### src/rtl/multi_way_registered_multiplexer_if.sv
// Handshake bundle for multi_way_registered_multiplexer.
//   Upstream side : in_data (channel i at [i*WIDTH +: WIDTH]), in_valid, in_ready
//   Control       : mode (0 fixed select, 1 round-robin), select
//   Downstream    : out_data, out_valid, out_ready, out_channel
// master = the environment driving channels/consumer, slave = the mux.
interface multi_way_registered_multiplexer_if #(
  parameter int WIDTH = 32,
  parameter int WAYS  = 4
);
  localparam int SEL_WIDTH = $clog2(WAYS);

  logic [WAYS*WIDTH-1:0] in_data;
  logic [WAYS-1:0]       in_valid;
  logic [WAYS-1:0]       in_ready;
  logic                  mode;
  logic [SEL_WIDTH-1:0]  select;
  logic [WIDTH-1:0]      out_data;
  logic                  out_valid;
  logic                  out_ready;
  logic [SEL_WIDTH-1:0]  out_channel;

  modport master (
    output in_data, in_valid, mode, select, out_ready,
    input  in_ready, out_data, out_valid, out_channel
  );

  modport slave (
    input  in_data, in_valid, mode, select, out_ready,
    output in_ready, out_data, out_valid, out_channel
  );
endinterface

### src/rtl/multi_way_registered_multiplexer.sv
// WAYS-to-1 registered multiplexer with valid/ready handshake.
// Fixed-select or round-robin arbitration picks one requesting channel and
// loads it into a single-entry output register; the register drains and
// refills in the same cycle, so throughput is one word per clock.
// Ports:
//   clk   - rising-edge clock
//   reset - asynchronous, active-high
//   bus   - multi_way_registered_multiplexer_if.slave (channels, control, output)

// Per-channel slice: raises this channel's in_ready when it holds the grant
// and masks its data so the output mux is a plain OR of all lanes.
module multi_way_registered_multiplexer_lane #(
  parameter int WIDTH     = 32,
  parameter int SEL_WIDTH = 2,
  parameter int LANE      = 0
) (
  input  logic                 en,
  input  logic [SEL_WIDTH-1:0] grant,
  input  logic [WIDTH-1:0]     data,
  output logic                 ready,
  output logic [WIDTH-1:0]     data_masked
);
  assign ready       = en & (grant == SEL_WIDTH'(LANE));
  assign data_masked = data & {WIDTH{ready}};
endmodule

module multi_way_registered_multiplexer #(
  parameter int WIDTH = 32,
  parameter int WAYS  = 4
) (
  input  logic                            clk,
  input  logic                            reset,
  multi_way_registered_multiplexer_if.slave bus
);
  localparam int SEL_WIDTH = $clog2(WAYS);
  localparam int SEL_SPAN  = 1 << SEL_WIDTH;

  logic [WIDTH-1:0]     out_data_q,    out_data_d;
  logic                 out_valid_q,   out_valid_d;
  logic [SEL_WIDTH-1:0] out_channel_q, out_channel_d;
  logic [SEL_WIDTH-1:0] rr_pointer_q,  rr_pointer_d;

  logic                 load_en;
  logic                 grant_valid;
  logic [SEL_WIDTH-1:0] grant;
  logic                 lane_en;
  logic                 transfer;
  logic [SEL_WIDTH:0]   rr_idx;
  logic [SEL_SPAN-1:0]  valid_ext;
  logic [WIDTH-1:0]     mux_data;

  logic [WAYS-1:0][WIDTH-1:0] lane_data;
  logic [WAYS-1:0][WIDTH-1:0] lane_masked;
  logic [WAYS-1:0]            lane_ready;

  assign lane_data = bus.in_data;
  assign load_en   = ~out_valid_q | bus.out_ready;

  // in_ready must read zero while reset is held, even though the emptied
  // register would otherwise make load_en true.
  assign lane_en  = load_en & grant_valid & ~reset;
  assign transfer = lane_en;

  // Arbitration. Fixed mode zero-extends in_valid to the full select range so
  // out-of-range select values land on a zero bit and never grant.
  always_comb begin
    grant       = '0;
    grant_valid = 1'b0;
    rr_idx      = '0;
    valid_ext   = '0;
    valid_ext[WAYS-1:0] = bus.in_valid;
    if (!bus.mode) begin
      grant       = bus.select;
      grant_valid = valid_ext[bus.select];
    end else begin
      // Walk from the farthest offset back to rr_pointer so the nearest
      // requester (in pointer order) is the last, winning assignment.
      for (int k = WAYS - 1; k >= 0; k--) begin
        rr_idx = {1'b0, rr_pointer_q} + (SEL_WIDTH+1)'(k);
        if (rr_idx >= (SEL_WIDTH+1)'(WAYS))
          rr_idx = rr_idx - (SEL_WIDTH+1)'(WAYS);
        if (valid_ext[rr_idx[SEL_WIDTH-1:0]]) begin
          grant       = rr_idx[SEL_WIDTH-1:0];
          grant_valid = 1'b1;
        end
      end
    end
  end

  for (genvar i = 0; i < WAYS; i++) begin : g_lane
    multi_way_registered_multiplexer_lane #(
      .WIDTH     (WIDTH),
      .SEL_WIDTH (SEL_WIDTH),
      .LANE      (i)
    ) u_lane (
      .en          (lane_en),
      .grant       (grant),
      .data        (lane_data[i]),
      .ready       (lane_ready[i]),
      .data_masked (lane_masked[i])
    );
  end

  assign bus.in_ready = lane_ready;

  // At most one lane is unmasked, so OR-ing them selects the granted word.
  always_comb begin
    mux_data = '0;
    for (int i = 0; i < WAYS; i++) mux_data = mux_data | lane_masked[i];
  end

  always_comb begin
    out_data_d    = out_data_q;
    out_channel_d = out_channel_q;
    out_valid_d   = out_valid_q;
    rr_pointer_d  = rr_pointer_q;
    if (transfer) begin
      out_data_d    = mux_data;
      out_channel_d = grant;
      out_valid_d   = 1'b1;
      if (bus.mode)
        rr_pointer_d = (grant == SEL_WIDTH'(WAYS - 1)) ? '0 : grant + 1'b1;
    end else if (bus.out_ready) begin
      out_valid_d = 1'b0;
    end
  end

  always_ff @(posedge clk or posedge reset) begin
    if (reset) begin
      out_data_q    <= '0;
      out_valid_q   <= 1'b0;
      out_channel_q <= '0;
      rr_pointer_q  <= '0;
    end else begin
      out_data_q    <= out_data_d;
      out_valid_q   <= out_valid_d;
      out_channel_q <= out_channel_d;
      rr_pointer_q  <= rr_pointer_d;
    end
  end

  assign bus.out_data    = out_data_q;
  assign bus.out_valid   = out_valid_q;
  assign bus.out_channel = out_channel_q;
endmodule

### src/flat_wrapper.sv
// flat-port wrapper written by rule: the top's interface ports become plain ports
module multi_way_registered_multiplexer_flat 
#(
  parameter int WIDTH = 32,
  parameter int WAYS  = 4
)
  (clk, reset, bus_in_data, bus_in_valid, bus_mode, bus_select, bus_out_ready, bus_in_ready, bus_out_data, bus_out_valid, bus_out_channel);
  multi_way_registered_multiplexer_if #(.WIDTH(WIDTH), .WAYS(WAYS)) bus_i ();
  input  logic clk;
  input  logic reset;
  input wire logic [$bits(bus_i.in_data)-1:0] bus_in_data;
  input wire logic [$bits(bus_i.in_valid)-1:0] bus_in_valid;
  input wire logic [$bits(bus_i.mode)-1:0] bus_mode;
  input wire logic [$bits(bus_i.select)-1:0] bus_select;
  input wire logic [$bits(bus_i.out_ready)-1:0] bus_out_ready;
  output wire logic [$bits(bus_i.in_ready)-1:0] bus_in_ready;
  output wire logic [$bits(bus_i.out_data)-1:0] bus_out_data;
  output wire logic [$bits(bus_i.out_valid)-1:0] bus_out_valid;
  output wire logic [$bits(bus_i.out_channel)-1:0] bus_out_channel;
  assign bus_i.in_data = bus_in_data;
  assign bus_i.in_valid = bus_in_valid;
  assign bus_i.mode = bus_mode;
  assign bus_i.select = bus_select;
  assign bus_i.out_ready = bus_out_ready;
  assign bus_in_ready = bus_i.in_ready;
  assign bus_out_data = bus_i.out_data;
  assign bus_out_valid = bus_i.out_valid;
  assign bus_out_channel = bus_i.out_channel;
  multi_way_registered_multiplexer #(.WIDTH(WIDTH), .WAYS(WAYS)) u_core (.clk(clk), .reset(reset), .bus(bus_i));
endmodule
### config.mk
export PLATFORM = ihp-sg13g2
export DESIGN_NAME = multi_way_registered_multiplexer_flat
export DESIGN_NICKNAME = d
export VERILOG_FILES = /design/src/rtl/multi_way_registered_multiplexer_if.sv /design/src/rtl/multi_way_registered_multiplexer.sv /design/src/flat_wrapper.sv
export SDC_FILE = /design/constraint.sdc
export NUM_CORES = 1
export LEC_CHECK = 0
export ABC_CLOCK_PERIOD_IN_PS = 1170
export BUFFER_PORTS_ARGS = -buffer_cell sg13g2_buf_2
export CORE_MARGIN = 20
export CORE_UTILIZATION = 41
export DETAILED_ROUTE_END_ITERATION = 8
export GPL_ROUTABILITY_DRIVEN = 0
export PLACE_DENSITY_LB_ADDON = 0.08
export SLEW_MARGIN = 20
export SYNTH_ARGS = -nofsm -noshare
export SYNTH_HDL_FRONTEND = slang
export SYNTH_SLANG_ARGS = --single-unit
### constraint.sdc
create_clock -name clk -period 1.17 [get_ports clk]
set_input_delay 0.117 -clock clk [delete_from_list [all_inputs] [get_ports clk]]
set_output_delay 0.117 -clock clk [all_outputs]
set_load 0.005 [all_outputs]
==> impl_metrics.yaml, run 1 <==
outcome:
  outcome: "finished, violations left"
  violations: "negative setup slack"
placement:
  dp_cells: 377
  numPortBuffers: 176
  hpwl_microns: 10400
  placed_area_sq_um: 6270
cts:
  clock_latency_ns: 0.23
  cts_root_buf: "buf_4"
  clk_path_buf_depth: 2
  cts_hold_buf: 0
  numCtsBuffers: 9
  cts_tree: "built"
  cts_sinks: 37
  clk_pin_slew_ns: 0.04
  htree_levels: 3
die:
  coreArea_sq_um: 10100
  start_util_pct: 43.2
  row_count: 26
  dieArea_sq_um: 20600
  taps: 0
  ios: 177
  fp.dieH_microns: 143
  die_x_microns: 143
grt:
  overflow: 0
  grt_max_degree: 9
  grt_pass1_vias: 2401
  grtUsagemetal4_pct: 0
  grtUsagemetal2_pct: 19.9
  busiest_layer: "Metal2"
  grt_use_metal3_pct: 13.5
  antenna_found_initial: 0
  track_usage_pct: 8.17
  grt_pass1_wl_microns: 17800
timing:
  slew_viol_final: 0
  tightestPinTransition_ns: 0.219
  finalCritPeriodShare_pct: 119
  rsz0062_at_grt: "yes"
  clock.fmax_mhz: 719
  period_minus_slack_ns: 1.39
  tns_ns: -5.91
  max-slew-margin-rel_pct: 91.3
  drv_fanout: 0
  setup_viol: 37
  finClkSkew_ns: 0.00470
  setup_slack_ns: -0.222
  hold_violations: 0
synthesis:
  synth_nets: 300
  ys_types: 24
  synth_ff_type: "dfrbpq_1"
  yosysMostFrequentCell: "dfrbpq_1"
  synthTopCellsByCount: "37 x dfrbpq_1, 33 x mux4_1, 32 x mux2_1"
  syn_inst: 162
  synth_seq_cells: 37
  avgSynthCellArea_sq_um: 27.1
  yosysTopAreaCell: "dfrbpq_1"
  ys_warn_count: 1
  synth_area_leaders: "dfrbpq_1 41%, mux4_1 29%, mux2_1 13%"
  synth_top_area_share_pct: 41.3
  seq_area_frac_synth_pct: 41.3
  syn-cell-area_sq_um: 4380
hold_path:
  min_from: "bus_out_ready"
  hold_end: "u_core.bus.out_valid"
  hold_depth: 3
  holdCritPathClass: "in2reg"
drt:
  viasPerCell: 5.21
  drt-total-wl_microns: 12400
  drtIter0Drc: 93
  wire_per_inst_microns: 30.5
  drc: 0
  drtAntennaViolNets: 0
  route.vias.total: 2122
  first_pass_iters: 4
power:
  ir_worst_vdd_mv: 7.09
  p_per_area_nw_per_um2: 751
  total_leakage_power_nw: 268
setup_path:
  critPathArrivalTime_ns: 1.27
  path_common_cell: "o21ai_1"
  cp-end-kind: "output pin"
  r2r_cells: 9
  rr_startpoint: "u_core.rr_pointer_q[1]"
  start_kind: "register"
  slowest_delay_ns: 0.21
  crit_required_ns: 1.05
  regToRegSetupSlack_ns: -0.20
  worst_path_max_delay_cell: "dfrbpq_2"
  r2r_end: "u_core.bus.out_data[27]"
  crit_chain: "nand2b_1 -> o21ai_1 -> o21ai_1 -> o21ai_1 -> buf_2 -> buf_8 -> nor2b_2 -> buf_2"
  critPathMaxFanout: 5
  critPathKind: "reg2out"
layout:
  final_core_util_pct: 67.7
  layout.cells.non_filler: 407
  n_antenna_cell: 0
  nets: 540
  final_area_sq_um: 6870
  area_growth_pct: 56.7
  fillCellCount: 477
  drive_gt1_share_pct: 56.0
job:
  maxCapViolations: 0
state kept, by name, indices dropped and copies added, names as in the netlist:
| register | cells |
|---|---|
| u_core.bus.out_channel | 2 |
| u_core.bus.out_data | 32 |
| u_core.bus.out_valid | 1 |
| u_core.rr_pointer_q | 2 |
area by class of cell:
cell class                      count  area [sq um]  area share (%)
Clock buffer                       13           160            2.32
Clock inverter                      3          16.3           0.238
Inverter                            5          32.7           0.475
Multi-Input combinational cell    104          2240            32.6
Sequential cell                    37          1820            26.4
Timing Repair Buffer              245          2610            37.9
critical path: cells and delay by family (launching register included):
| family | cells | cell delay (ns) |
|---|---|---|
| AO/OA/AOI/OAI | 3 | 0.33 |
| buffers and inverters | 3 | 0.32 |
| flip-flops | 1 | 0.21 |
| AND/OR/NAND/NOR | 2 | 0.19 |
worst max path at each step:
stage / startpoint / to / slack, ns
floorplan: u_core.rr_pointer_q[0] / u_core.bus.out_data[0] / -0.02
global placement: bus_in_valid[2] / u_core.bus.out_data[16] / -0.19
detailed placement: bus_in_valid[2] / u_core.bus.out_data[21] / -0.23
CTS: u_core.rr_pointer_q[1] / bus_in_ready[2] / -0.21
global route: u_core.rr_pointer_q[1] / bus_in_ready[0] / -0.32
finish: u_core.rr_pointer_q[1] / bus_in_ready[0] / -0.22
where the power goes:
part	switching, mW	internal, mW
combinational	0.641	1.39
clock	0.304	0.328
sequential	0.163	2.34
repair_timing:
action / CTS / global route
setup endpoints to repair: 37 / 39
resized for setup: 27 / 13
setup buffers: 9 / 7
pin swaps: 2 / 5
kinds of logic (layout without fill, tap and decap cells):
family | count (synthesis) | in the layout | share of synthesized area [%]
xor gates and xnor gates | 1 | 1 | 0.331
DFF | 37 | 37 | 41.3
muxes | 65 | 65 | 41.9
and+or+nand+nor | 24 | 24 | 4.93
AOI/OAI and AO/OA | 14 | 14 | 3.44
buffers and inverters | 21 | 266 | 8.03
per-layer routing:
layer | wire (microns) | share of wire [%] | vias up
Metal1 | - | - | 1181
Metal2 | 6600 | 53 | 937
Metal3 | 5780 | 47 | 4
Metal4 | 22 | 0.18 | 0
Metal5 | 0 | 0 | -
layout by cell type (no fill, tap or decap), drive strengths merged, types with 4 or more instances in the layout:
master	n
inv	8
nor2b	4
mux2	32
mux4	33
nand2	6
o21ai	6
buf	258
dfrbpq	37
nand2b	5
stage by stage:
| step | power [mW] | worst slack, ns | hold WS (ns) |
|---|---|---|---|
| 2_1_floorplan | 3.55 | -0.0166 | 0.237 |
| 3_3_place_gp | 4.28 | -0.193 | 0.278 |
| 3_5_place_dp | 4.31 | -0.230 | 0.278 |
| 4_1_cts | 5.14 | -0.215 | 0.116 |
| 5_1_grt | 5.42 | -0.323 | 0.115 |
| 6_report | 5.16 | -0.222 | 0.122 |
Power figures use the tool's default switching activity.
==> run 2: changes to the inputs <==
--- a/config.mk
+++ b/config.mk
@@ -5,10 +5,11 @@
 export SDC_FILE = /design/constraint.sdc
 export NUM_CORES = 1
 export LEC_CHECK = 0
+export ABC_AREA = 1
 export ABC_CLOCK_PERIOD_IN_PS = 1170
 export BUFFER_PORTS_ARGS = -buffer_cell sg13g2_buf_2
 export CORE_MARGIN = 20
-export CORE_UTILIZATION = 41
+export CORE_UTILIZATION = 47
 export DETAILED_ROUTE_END_ITERATION = 8
 export GPL_ROUTABILITY_DRIVEN = 0
 export PLACE_DENSITY_LB_ADDON = 0.08
==> impl_metrics.yaml, run 2 <==
drt:
  drtAntennaViolNets: 0
  viasPerCell: 5.04
  drt-total-wl_microns: 19000
  drc: 0
  drtIter0Drc: 165
  wire_per_inst_microns: 23.3
  route.vias.total: 4113
  first_pass_iters: 4
layout:
  drive_gt1_share_pct: 57.5
  layout_commonest_cell: "buf_2"
  nets: 949
  area_growth_pct: 47.8
  final_core_util_pct: 73.2
  multiInputGateArea_sq_um: 3870
  most-common-layout-cells: "191 x buf_2, 141 x inv_1, 113 x nor3_2, 50 x nor2_2, 46 x buf_8"
  n_antenna_cell: 0
  layout.cells.non_filler: 816
  largest_reg_flops: 32
  register_area_sq_um: 1810
  fillCellCount: 666
die:
  fp.dieH_microns: 163
  row_count: 31
  start_util_pct: 49.6
  taps: 0
  die_x_microns: 163
  dieArea_sq_um: 26600
  coreArea_sq_um: 14300
  ios: 177
synthesis:
  synth_nets: 686
  synth_top_area_share_pct: 25.5
  ys_warn_count: 1
  avgSynthCellArea_sq_um: 13.0
  synth_area_leaders: "dfrbpq_1 26%, nor3_2 16%, inv_1 11%"
  syn_inst: 548
  ys_types: 25
  yosysTopAreaCell: "dfrbpq_1"
  synth_seq_cells: 37
  synthTopCellsByCount: "138 x inv_1, 69 x nor3_2, 60 x nor3_1"
  syn-cell-area_sq_um: 7110
  seq_area_frac_synth_pct: 25.5
  yosysMostFrequentCell: "inv_1"
  synth_ff_type: "dfrbpq_1"
placement:
  dp_cells: 776
  numPortBuffers: 176
  pre_cts_ws_ns: -0.319
  hpwl_microns: 14900
power:
  total_power_mw: 8.08
  power_frac_clock_pct: 8.2
  ir_worst_vdd_mv: 18.7
  switching_share_pct: 32.7
  p_per_area_nw_per_um2: 769
  p_sw_mw: 2.64
  total_leakage_power_nw: 342
  p_seq_share_pct: 33.6
  p_int_mw: 5.44
  combPwrFrac_pct: 58.3
timing:
  rsz0062_at_grt: "yes"
  clock.fmax_mhz: 659
  tightestPinTransition_ns: 0.180
  setup_viol: 40
  period_minus_slack_ns: 1.52
  drv_fanout: 0
  finClkSkew_ns: 0.00834
  whs_ns: 0.125
  setup_slack_ns: -0.349
  hold_violations: 0
  slew_viol_final: 0
  finalCritPeriodShare_pct: 130
  max-slew-margin-rel_pct: 92.8
cts:
  cts_sinks: 37
  clock_latency_ns: 0.22
  cts_root_buf: "buf_4"
  htree_levels: 3
  clk_pin_slew_ns: 0.05
  cts_tree: "built"
  clk_path_buf_depth: 2
  cts_hold_buf: 0
  numCtsBuffers: 9
grt:
  grt_pass1_wl_microns: 28500
  track_usage_pct: 9.35
  overflow: 0
  antenna_found_initial: 0
  grt_max_degree: 9
  grt_pass1_vias: 4407
setup_path:
  cp-end-kind: "output pin"
  crit_required_ns: 1.05
  rr_startpoint: "u_core.rr_pointer_q[0]"
  r2r_cells: 16
  critPathMaxFanout: 5
  crit_start: "u_core.rr_pointer_q[0]"
  critPathArrivalTime_ns: 1.40
  start_kind: "register"
  critPathKind: "reg2out"
outcome:
  outcome: "finished, violations left"
  violations: "negative setup slack"
hold_path:
  holdCritPathClass: "in2reg"
  hold_depth: 3
  min_from: "bus_out_ready"
job:
  maxCapViolations: 0
==> run 2: worst paths after layout <==
path / end / slack, ns
max: bus_in_ready[2] / -0.35
min: u_core.bus.out_valid / 0.13
max reg2reg: u_core.bus.out_data[18] / -0.33
min reg2reg: u_core.bus.out_channel[0] / 0.30
max in group asynchronous: u_core.bus.out_data[19] / 0.57
min in group asynchronous: u_core.bus.out_channel[0] / 0.24
==> run 2: through the flow <==
| stage | area, sq um | setup TNS (ns) |
|---|---|---|
| 5_1_grt | 10500 | -15.25 |
| 2_1_floorplan | 7150 | -2.77 |
| 3_5_place_dp | 8980 | -10.13 |
| 3_3_place_gp | 8980 | -8.89 |
| 6_report | 10500 | -10.98 |
| 4_1_cts | 10000 | -10.24 |
==> run 2: logic make-up after synthesis <==
kind of cell    after synthesis  synth area share, %
simple gates                311                 46.2
buf+inv                     183                 25.7
flops                        37                 25.5
compound gates               15                 2.20
xor+xnor                      2                0.408
==> run 2: metal layers <==
layer / share of wire, % / up-vias / routed length [microns] / track usage (%)
Metal2: 56 / 1822 / 10600 / 23.8
Metal4: 1.7 / 0 / 319 / 0.0691
Metal3: 42 / 66 / 8080 / 14.6
Metal5: 0 / - / 0 / 0
Metal1: - / 2225 / - / -
==> run 2: cell type report <==
cell class | count | share of cell area, %
clock buffer | 13 | 1.52
clock inverter | 3 | 0.155
inverter | 142 | 7.79
multi-input combinational | 328 | 36.8
sequential | 37 | 17.3
timing repair buffer | 293 | 36.4
==> run 2: power groups by stage <==
stage | clock network [mW] | registers [mW] | logic [mW]
floorplan | 0 | 2.69 | 2.55
global placement | 0 | 2.76 | 3.41
detailed placement | 0 | 2.76 | 3.47
CTS | 0.682 | 2.72 | 4.35
global route | 0.733 | 2.76 | 5.02
finish | 0.660 | 2.71 | 4.71
==> run 2: worst max-delay path, stage by stage, from the launching register on <==
cell and delay [ns]:
dfrbpq_2 0.21, buf_8 0.10, inv_16 0.03, nand2_2 0.03, nand2_2 0.07, inv_2 0.04, nor2_2 0.04, nor2_2 0.06
nand2_2 0.07, nand2_2 0.04, nand2_2 0.06, nand2_2 0.05, nand2b_2 0.07, buf_8 0.09, buf_8 0.08, nor2_2 0.06
buf_2 0.08
==> run 2: repair_timing <==
| action | 4_1_cts | 5_1_grt |
|---|---|---|
| pin swaps | 25 | 33 |
| endpoints found under the setup margin | 40 | 41 |
| setup buffers | 18 | 6 |
| resized for setup | 77 | 57 |
| endpoints found under the hold margin | 0 | 0 |
